$ cat config.mk
export PLATFORM = asap7
export DESIGN_NAME = logic_gate_acc
export DESIGN_NICKNAME = d
export VERILOG_FILES = /design/src/rtl/logic_gate_acc.sv
export SDC_FILE = /design/constraint.sdc
export NUM_CORES = 1
export LEC_CHECK = 0
export ABC_AREA = 1
export BUFFER_PORTS_ARGS = -buffer_cell BUFx4_ASAP7_75t_R
export CORE_UTILIZATION = 47
export CORNER = WC
export DETAILED_ROUTE_END_ITERATION = 10
export PLACE_DENSITY = 0.68
export SKIP_LAST_GASP = 1
export SLEW_MARGIN = 25
export SYNTH_ARGS = -nofsm -noshare
export SYNTH_HDL_FRONTEND = slang
export SYNTH_SLANG_ARGS = --single-unit
$ cat constraint.sdc
# times in ps, capacitances in fF
create_clock -name clk -period 670 [get_ports clk]
set_clock_uncertainty 15 [all_clocks]
set_input_delay 134 -clock clk [delete_from_list [all_inputs] [get_ports clk]]
set_output_delay 134 -clock clk [all_outputs]
set_load 0.5 [all_outputs]
$ cat src/rtl/logic_gate_acc.sv
// Registered multi-lane bitwise reducer that folds a multi-beat packet into one result.
// Optional out_parity port is built when LOGIC_GATE_ACC_PARITY_EN is defined.
module logic_gate_acc #(
  parameter int WIDTH  = 8,
  parameter int NUM_IN = 2,
  parameter int CNT_W  = 8
) (
  input  logic                    clk,
  input  logic                    rst_n,
  input  logic                    in_valid,
  output logic                    in_ready,
  input  logic [NUM_IN*WIDTH-1:0] in_data,
  input  logic [2:0]              in_op,
  input  logic                    in_last,
  output logic                    out_valid,
  input  logic                    out_ready,
  output logic [WIDTH-1:0]        out_data,
  output logic [CNT_W-1:0]        out_count
`ifdef LOGIC_GATE_ACC_PARITY_EN
  ,
  output logic                    out_parity
`endif
);

  typedef enum logic [1:0] {IDLE, ACC, HOLD} state_t;
  typedef enum logic [1:0] {B_AND, B_OR, B_XOR, B_PASS} base_t;

  state_t             state, state_next;
  base_t              base;
  logic [2:0]         op_q, eff_op;
  logic               invert;
  logic               beat_acc;
  logic [WIDTH-1:0]   acc, lane_fold, combined, result;
  logic [CNT_W-1:0]   cnt, cnt_next;

  assign beat_acc = in_valid && in_ready;

  always_ff @(posedge clk or negedge rst_n) begin
    if (!rst_n) state <= IDLE;
    else        state <= state_next;
  end

  always_comb begin
    state_next = state;
    in_ready   = 1'b0;
    out_valid  = 1'b0;
    unique case (state)
      IDLE, ACC: begin
        in_ready = 1'b1;
        if (in_valid) state_next = in_last ? HOLD : ACC;
      end
      HOLD: begin
        out_valid = 1'b1;
        if (out_ready) state_next = IDLE;
      end
      default: state_next = IDLE;
    endcase
  end

  // The op is taken live on the first beat and from the latched copy afterwards.
  always_comb begin
    eff_op = (state == IDLE) ? in_op : op_q;
    unique case (eff_op)
      3'b001, 3'b100: base = B_OR;
      3'b010, 3'b101: base = B_XOR;
      3'b110:         base = B_PASS;
      default:        base = B_AND;
    endcase
    invert = (eff_op == 3'b011) || (eff_op == 3'b100) || (eff_op == 3'b101);

    lane_fold = in_data[WIDTH-1:0];
    for (int unsigned k = 1; k < NUM_IN; k++) begin
      unique case (base)
        B_AND:   lane_fold = lane_fold & in_data[k*WIDTH +: WIDTH];
        B_OR:    lane_fold = lane_fold | in_data[k*WIDTH +: WIDTH];
        B_XOR:   lane_fold = lane_fold ^ in_data[k*WIDTH +: WIDTH];
        default: lane_fold = lane_fold;
      endcase
    end

    if (state == IDLE) begin
      combined = lane_fold;
    end else begin
      unique case (base)
        B_AND:   combined = acc & lane_fold;
        B_OR:    combined = acc | lane_fold;
        B_XOR:   combined = acc ^ lane_fold;
        default: combined = lane_fold;
      endcase
    end
    // Inversion only touches the value published, never the running accumulator.
    result = invert ? ~combined : combined;

    if (state == IDLE)  cnt_next = CNT_W'(1);
    else if (cnt == '1) cnt_next = cnt;
    else                cnt_next = cnt + CNT_W'(1);
  end

  always_ff @(posedge clk or negedge rst_n) begin
    if (!rst_n) begin
      acc        <= '0;
      cnt        <= '0;
      op_q       <= '0;
      out_data   <= '0;
      out_count  <= '0;
`ifdef LOGIC_GATE_ACC_PARITY_EN
      out_parity <= 1'b0;
`endif
    end else if (beat_acc) begin
      acc <= combined;
      cnt <= cnt_next;
      if (state == IDLE) op_q <= in_op;
      if (in_last) begin
        out_data   <= result;
        out_count  <= cnt_next;
`ifdef LOGIC_GATE_ACC_PARITY_EN
        out_parity <= ^result;
`endif
      end
    end
  end

endmodule

## Word level (Yosys, flattened, before mapping)

Cells that the tools add are included.

| storage, ports and cells | value |
|---|---|
| flip-flop bits (word level) | 37 |
| bits of input ports | 24 |
| output and inout bits | 18 |
| logic and storage cells | 51 |

| operators by class | value |
|---|---|
| add/sub/neg operators | 1 |
| equality and inequality tests | 13 |
| multiplexer cells | 14 |
| bitwise operators | 7 |
| reduce and logical (&&, ||, !) cells | 10 |

Operator list:

| kind | count |
|---|---|
| one-hot mux 8 bit (3 select lines) | 2 |
| 2-to-1 mux 8 bit | 4 |
| AND 8 bit | 2 |
| bitwise OR 8 bit | 2 |
| bitwise XOR 8 bit | 2 |
| == test 3 bit (second input constant) | 3 |
| adder 8 x 1 -> 8 bit (second input constant) | 1 |
| == test 8 bit (second input constant) | 1 |
| NOT 8 bit | 1 |
| == test 3 x 2 -> 1 bit (second input constant) | 2 |
| 2-to-1 mux 2 bit | 3 |
| one-hot mux 2 bit (3 select lines) | 1 |
| OR reduction 2 bit | 3 |
| == test 2 x 1 -> 1 bit (second input constant) | 2 |
| == test 2 bit (second input constant) | 2 |
| zero test 2 bit | 2 |
| inequality test 2 bit (second input constant) | 2 |
| one-hot mux 2 bit (2 select lines) | 1 |
| AND reduction 2 bit | 2 |
| == test 3 x 1 -> 1 bit (second input constant) | 1 |
| 2-to-1 mux 3 bit | 1 |
| logical OR 1 bit | 2 |
| 2-to-1 mux 1 bit | 2 |
| logical AND 1 bit | 1 |

## Logic depth before layout (Yosys ltp)

Gate-level depths: netlist of the first run.

| depth | value |
|---|---|
| word-level depth | 12 |
| mapped depth | 15 |
| depth with buffers taken out | 14 |

## Least setup slack after synthesis of the first run

Ideal clock, no wire load.

| path | value |
|---|---|
| kind | reg2reg |
| start point | register state[1] |
| end point | register out_data[3] |
| library setup time | 38.7 ps |
| arrival time | 594.4 ps |
| required time | 616.3 ps |
| path slack | 21.9 ps |
| cell stages (with the launch flop) | 16 |
| path buffers | 2 |
| period minus slack after synthesis | 648.1 ps |
| cells stage by stage | DFFASRHQNx1 -> BUFx6f -> AOI21x1 -> INVx1 -> NAND2x1 -> NAND2x1 -> NAND2x2 -> BUFx12f -> NAND2x2 -> NAND3x1 -> AOI21x1 -> INVx1 -> AOI21x1 -> OAI21x1 -> NAND2x1 -> OAI21x1 |

| on the way | value |
|---|---|
| longest elaborated chain between the ends | 12 |
| elaborated cells on any way between the ends | 29 |
| those cells by class | eq/ne (9); mux (7); bitwise (4); reduce/logical (9) |

Ends and longest elaborated chain:

| element | line | text |
|---|---|---|
| start, declared | 28 | `state_t state, state_next;` |
| start signal, assigned | 40 | `else state <= state_next;` |
| zero test 2 bit | 47, 62, 81 |  |
| 2-to-1 mux 3 bit | 62 | `eff_op = (state == IDLE) ? in_op : op_q;` |
| == test 3 bit, or another cell as far along | 63, 69 |  |
| OR reduction 2 bit | 63 | `unique case (eff_op)` |
| one-hot mux 2 bit (3 select lines) | 63 |  |
| == test 2 bit, or another cell as far along | 73, 84 |  |
| one-hot mux 8 bit (3 select lines) | 73 | `unique case (base)` |
| bitwise XOR 8 bit, or another cell as far along | 87 | `B_XOR: combined = acc ^ lane_fold;` |
| one-hot mux 8 bit (3 select lines) | 84 | `unique case (base)` |
| 2-to-1 mux 8 bit | 81 | `if (state == IDLE) begin` |
| NOT 8 bit | 92 | `result = invert ? ~combined : combined;` |
| 2-to-1 mux 8 bit | 92 |  |
| end signal, assigned | 114 | `out_data <= result;` |
| end, declared | 17 | `output logic [WIDTH-1:0] out_data,` |

Parallel ways exist; a longest one is shown, timed or not.
A chain may end at the register's enable or synchronous reset.

## Final worst setup path of the first run

| path | value |
|---|---|
| start point | register state[1] |
| end point | register out_data[1] |

The elaborated chain is that of the path after synthesis.

==> metrics, run 1 <==
root buffer cell BUFx2; share of layout cells above drive strength 1 about 23%; asr flop ratio synth 100%; Final Setup Violations 0; Vias between 3000 and 4000; period utilisation layout about 96%; DR iter-0 viols 104; drt via density around 6.4; die height around 12 microns; Slowest-stage cell, CP DFFASRHQNx1; first-pass GRT wire length between 1500 and 2000 microns; Hold Crit Class in2async; post-route setup TNS 0 ps; Horiz. Die Dim between 10 and 15 microns; P&R area growth vs syn 18.9%; boundary pin count 42; Gate Count Post-Synth roughly 440; YS warnings 1; PortBufs 41; CTS clk-pin slew, worst paths between 50 and 60 ps; CP cell instances BUFx3 -> AOI21x1 -> INVx1 -> NAND2x2 -> NAND2x1 -> BUFx2 -> NAND2x1 -> AOI21x1 -> NOR2x1 -> NAND2x1 -> MAJx2 -> NOR2x1 -> OAI21x1 -> AND2x2 -> OAI21x1; vias in the first global route between 3000 and 4000; Remaining DRCs 0; cell area after synthesis between 50 and 60 sq um; Pre-antenna DRT Iters 2; Synth Flop Type DFFASRHQNx1; Final Worst Setup Slack ~28 ps; post-synthesis sequential area ratio between 20% and 30%; Num Clock Sinks 37; CP Class reg2reg; Peak Freq ~1600 MHz; part of the power in the clock network under 10%; pre-CTS WS around 13 ps; CP Capture Type register; pin count of the biggest net entering global routing 38; run status finished clean; Num CTS Buffers 5; worst vdd ir 2050 uV; GRT Total Usage ~8.2%; remaining global-route overflow 0; combinational power share between 60% and 70%; P_int 0.160 mW; CP Data Required Time about 700 ps; # hold bufs at CTS 0; Crit path arrival time roughly 680 ps; starting density of the core about half; cell repeated most along the worst path NAND2x1; Worst-Margin Slew 212 ps; Sequential Power Share around 25%; CP Launch Type register; crit path max fanout 7; kind of cell adding the most delay to the critical path simple AND/OR/NAND/NOR gates; RD Place Congestion 0.567; Hold Vio Cnt, Final 0; ANT cells 0; Total Wirelength a little under 1000 microns; Tmin final approximately 640 ps; pwr/cell area ~5000 nW/um^2; CTS tree built; final std cell area, no fill 61.6 sq um; slowest stage delay, CP around 100 ps; Slew HR 33.9%; LEAKAGE 585 nW; Mean Syn Cell Area 0.118 sq um; Detail Placement HPWL about 800 microns; RSZ-0062 raised after global routing false; die area 156 sq um; Wirelength per Cell 1.62 microns; sw frac 47.1%; fin nets 557; Max-Cap Viols 0; flops & latches, synth 37; post-layout total power approximately 0.30 mW; maximum buffer depth of the clock tree 2; Site Rows 38; Final ANT Viol Nets 0; post-synth cell types 26; Core Area roughly 110 sq um; Post-DP Area around 60 sq um; Slew Limit Fails 0; clock insertion delay at the later pin of the skew report about 81 ps; Crit path buffers/inverters 3; NetSw 0.143 mW; depth of the CTS H-tree 2
final timing paths:
path                              from          end  slack, ps  cells after the start
max reg2reg                   state[1]  out_data[1]         28                     15
max                           state[1]  out_data[1]         28                     15
min                              rst_n       acc[2]         50                      1
min reg2reg                out_data[2]  out_data[2]         84                      2
min in group clk              in_valid     state[0]         51                      2
max in group asynchronous        rst_n      op_q[0]        537                      1
per-layer routing:
| layer | vias up | share of wire, % | wire (microns) | GRT usage, % |
|---|---|---|---|---|
| M1 | 1567 | - | - | - |
| M6 | 0 | 0 | 0 | 0 |
| M3 | 153 | 52 | 516 | 17.9 |
| M7 | - | 0 | 0 | 0 |
| M5 | 0 | 2.6 | 26 | 1.73 |
| M2 | 2155 | 39 | 383 | 18.3 |
| M4 | 28 | 6.4 | 63 | 1.78 |
layout make-up:
| type | instances | area, sq um |
|---|---|---|
| Inverter | 77 | 3.40 |
| Timing Repair Buffer | 69 | 6.69 |
| Clock buffer | 6 | 0.539 |
| Fill cell | 607 | 45.4 |
| Multi-Input combinational cell | 306 | 32.9 |
| Tie cell | 37 | 1.62 |
| Sequential cell | 37 | 14.0 |
| Clock inverter | 2 | 0.160 |
| Tap cell | 76 | 2.22 |
timing repair:
action,CTS,global route
endpoints found under the setup margin,0,15
gates resized for setup,0,4
setup buffers,0,6
registers in the layout, summed over array words and instances, names as in the netlist:
signal     count
acc            8
cnt            8
out_count      8
out_data       8
op_q           3
state          2
synth_stat cells (all sizes together), types with 2 or more instances:
cell type | number | area [sq um]
OAI21 | 47 | 5.48
AO21 | 46 | 4.05
NAND2 | 43 | 4.05
OAI22 | 2 | 0.292
MAJ | 4 | 0.525
DFFASRHQN | 37 | 14.0
XNOR2 | 3 | 0.481
OA21 | 3 | 0.306
XOR2 | 3 | 0.481
BUF | 16 | 1.57
NAND3 | 21 | 3.50
INV | 77 | 3.40
AND3 | 9 | 0.787
AOI21 | 60 | 7.00
NOR2 | 46 | 4.02
AND2 | 17 | 1.55
cell families (layout without fill, tap and decap cells):
kind of cell / after synthesis / after routing / share of synthesized area, %
AND/OR/NAND/NOR: 137 / 137 / 27.0
flip-flops: 37 / 37 / 27.1
other: 1 / 37 / 0.0845
adder cells (fa/ha/maj): 4 / 4 / 1.01
buffers and inverters: 93 / 154 / 9.60
AO/OA/AOI/OAI: 159 / 159 / 33.3
XOR/XNOR: 6 / 6 / 1.86
power by group through the flow:
stage | clock network [mW] | registers [mW] | logic [mW]
global route | 0.0310 | 0.0761 | 0.212
CTS | 0.0295 | 0.0755 | 0.196
global placement | 0 | 0.0768 | 0.194
floorplan | 0 | 0.0750 | 0.163
finish | 0.0285 | 0.0750 | 0.200
detailed placement | 0 | 0.0771 | 0.195
stage by stage:
step / utilization [%] / instances / hold slack, ps
CTS: 56.5 / 601 / 49.9
global placement: 55.8 / 593 / 85.0
detailed placement: 55.8 / 593 / 85.7
global route: 57.6 / 610 / 45.4
floorplan: - / 473 / 81.7
finish: 57.6 / 610 / 49.6
worst reg2reg max path, stage delays in order (launching register included):
cell and delay, ps:
DFFASRHQNx1 104, BUFx3 50, AOI21x1 31, INVx1 27
NAND2x2 44, NAND2x1 35, BUFx2 57, NAND2x1 29
AOI21x1 19, NOR2x1 34, NAND2x1 25, MAJx2 45
NOR2x1 17, OAI21x1 25, AND2x2 40, OAI21x1 19
placed cells by master (no fill, tap or decap), types with 2 or more instances in the layout:
cell type / n
BUFx2: 23
OAI22x1: 2
NAND3x1: 20
AO21x2: 2
XOR2x2: 3
INVx1: 76
NOR2x1: 45
AND2x2: 16
OA21x2: 3
BUFx4: 41
BUFx3: 4
AOI21x1: 60
AND3x1: 9
NAND2x1: 36
NAND2x2: 7
INVx3: 2
DFFASRHQNx1: 37
OAI21x1: 47
TIEHIx1: 37
MAJx2: 4
AO21x1: 44
XNOR2x2: 3
BUFx6f: 5
(Power assumes the default switching activity.)
==> run 2, diff against run 1 <==
BUFFER_PORTS_ARGS = -buffer_cell BUFx2_ASAP7_75t_R   (was -buffer_cell BUFx4_ASAP7_75t_R)
==> run 2 against run 1 <==
Against the previous run: final area shrank 1.9%; largest power group unchanged; die area is the same; critical path type unchanged; first-iteration DRC count shrank 34%; highest routed layer unchanged; via count shrank 0.44%.
==> metrics, run 2 (same netlist as run 1, synthesis figures left out) <==
maximum buffer depth of the clock tree 2 (unchanged); crit path max fanout 13 (+6); drt via density 6.34 (-0.92%); Placed Cells 593 (unchanged); wire length on M2 391 microns (+2.1%); fin nets 560 (+0.54%); post-route setup TNS 0 ps (unchanged); root buffer cell BUFx2; CP cell instances BUFx2 -> AOI21x1 -> INVx1 -> NAND2x2 -> NAND2x1 -> NAND2x2 -> BUFx6f -> NAND2x1 -> INVx1 -> NOR2x1 -> NOR2x1 -> INVx1 -> NAND3x1 -> NAND2x1 -> OAI21x1; die area 156 sq um (unchanged); hold path startpoint in_valid; Final Worst Setup Slack 29.1 ps (+0.726 ps); Post-DP Area 58.5 sq um (-2.1%); Num Clock Sinks 37 (unchanged); clock insertion delay at the later pin of the skew report 84 ps (+3 ps); M3 WL post-DR 525 microns (+1.7%); Final Setup Violations 0 (unchanged); non-filler instance count after layout 613 (+0.49%); Fill cells 605 (-0.33%); Slowest-stage cell, CP DFFASRHQNx1; RSZ-0062 raised after global routing false; final std cell area, no fill 60.4 sq um (-1.9%); Horiz. Die Dim 12.5 microns (unchanged); path depth of the worst reg2reg path 15 (unchanged); run status finished clean; boundary pin count 42 (unchanged); P&R area growth vs syn 16.7%; utilization after layout 56.5% (-1.1 points); Num CTS Buffers 5 (unchanged); Peak Freq 1560 MHz (+0.11%); CTS tree built; CP Class reg2reg; DR iter-0 viols 69 (-34%); remaining global-route overflow 0 (unchanged); # hold bufs at CTS 0 (unchanged); CP Data Required Time 707 ps (-2 ps); Worst-Margin Slew 198 ps (-13.3 ps); Final ANT Viol Nets 0 (unchanged); period utilisation layout 95.7% (-0.11 points); post-layout total power 0.303 mW (about the same); Worst Setup SP state[0]; Slew HR 38.1% (+4.2 points); first-pass GRT wire length 1720 microns (+2.8%); Detail Placement HPWL 825 microns (+2.6%); share of layout cells above drive strength 1 22.7% (+0.060 points); crit path to out_data[5]; GRT Total Usage 8.46% (+0.24 points); Worst R2R Start state[0]; CTS clk-pin slew, worst paths 52 ps (-2 ps); slowest stage delay, CP 94 ps (-11 ps); die height 12.5 microns (unchanged); WHS 44.8 ps (-4.86 ps); most frequent cells in the layout INVx1 (76), BUFx2 (70), AOI21x1 (60); Hold Vio Cnt, Final 0 (unchanged); kind of cell adding the most delay to the critical path simple AND/OR/NAND/NOR gates; WL M4 71 microns (+13%); Crit path arrival time 678 ps (-2 ps); Vias 3886 (-0.44%); Hold Crit Class in2reg; PortBufs 41 (unchanged); RD Place Congestion 0.571 (+0.72%); CP Capture Type register; Max-Cap Viols 0 (unchanged); reg2reg end out_data[5]; CP Launch Type register; most common cell after layout, fill and taps aside INVx1; starting density of the core 48.4% (unchanged); vias in the first global route 3799 (-0.58%); Crit path buffers/inverters 5 (+2); reg-to-reg slack, setup 29 ps (about the same); Core Area 107 sq um (unchanged); Slew Limit Fails 0 (unchanged); LEAKAGE 547 nW (-6.5%); Wirelength per Cell 1.66 microns (+1.9%); Total Wirelength 1020 microns (+2.4%); pre-CTS WS 15.0 ps (+2.46 ps); Pre-antenna DRT Iters 3 (+1); CP Depth 15 (unchanged); Site Rows 38 (unchanged); pin count of the biggest net entering global routing 30 (-21%); Tmin final 641 ps (-0.726 ps); Remaining DRCs 0 (unchanged); worst vdd ir 1920 uV (-6.2%); depth of the CTS H-tree 2 (unchanged); ANT cells 0 (unchanged); pwr/cell area 5020 nW/um^2 (+1.8%)
[run 2: timing repair]
item	4_1_cts	5_1_grt
resized for setup	0	1
setup endpoints to repair	0	15
setup buffers	0	10
[run 2: how the worst min path moves through the flow]
| stage | endpoint | slack [ps] | cells after the start |
|---|---|---|---|
| finish | state[0] | 45 | 2 |
| global route | state[0] | 38 | 2 |
| CTS | state[0] | 45 | 2 |
| detailed placement | out_data[2] | 86 | 2 |
| global placement | out_data[2] | 85 | 2 |
| floorplan | out_data[0] | 82 | 2 |
[run 2: metal layers]
metal  share of wire [%]  GRT usage (%)
M5                   2.5           1.71
M3                    52           18.1
M2                    39           19.3
M7                     0              0
M4                   7.0           1.83
M6                     0              0
[run 2: area by class of cell]
cell class | instances | area, sq um | share of cell area [%]
Clock buffer | 7 | 0.773 | 1.28
Clock inverter | 1 | 0.0875 | 0.145
Inverter | 77 | 3.40 | 5.62
Multi-Input combinational cell | 306 | 32.8 | 54.3
Sequential cell | 37 | 14.0 | 23.2
Tap cell | 76 | 2.22 | 3.67
Tie cell | 37 | 1.62 | 2.68
Timing Repair Buffer | 72 | 5.50 | 9.10
[run 2: power by group]
| group | leakage (nW) | switching, mW | total (mW) | internal [mW] |
|---|---|---|---|---|
| clock network | 14.6 | 0.0182 | 0.0346 | 0.0164 |
| logic | 449 | 0.114 | 0.194 | 0.0790 |
| registers | 82.5 | 0.0110 | 0.0752 | 0.0640 |
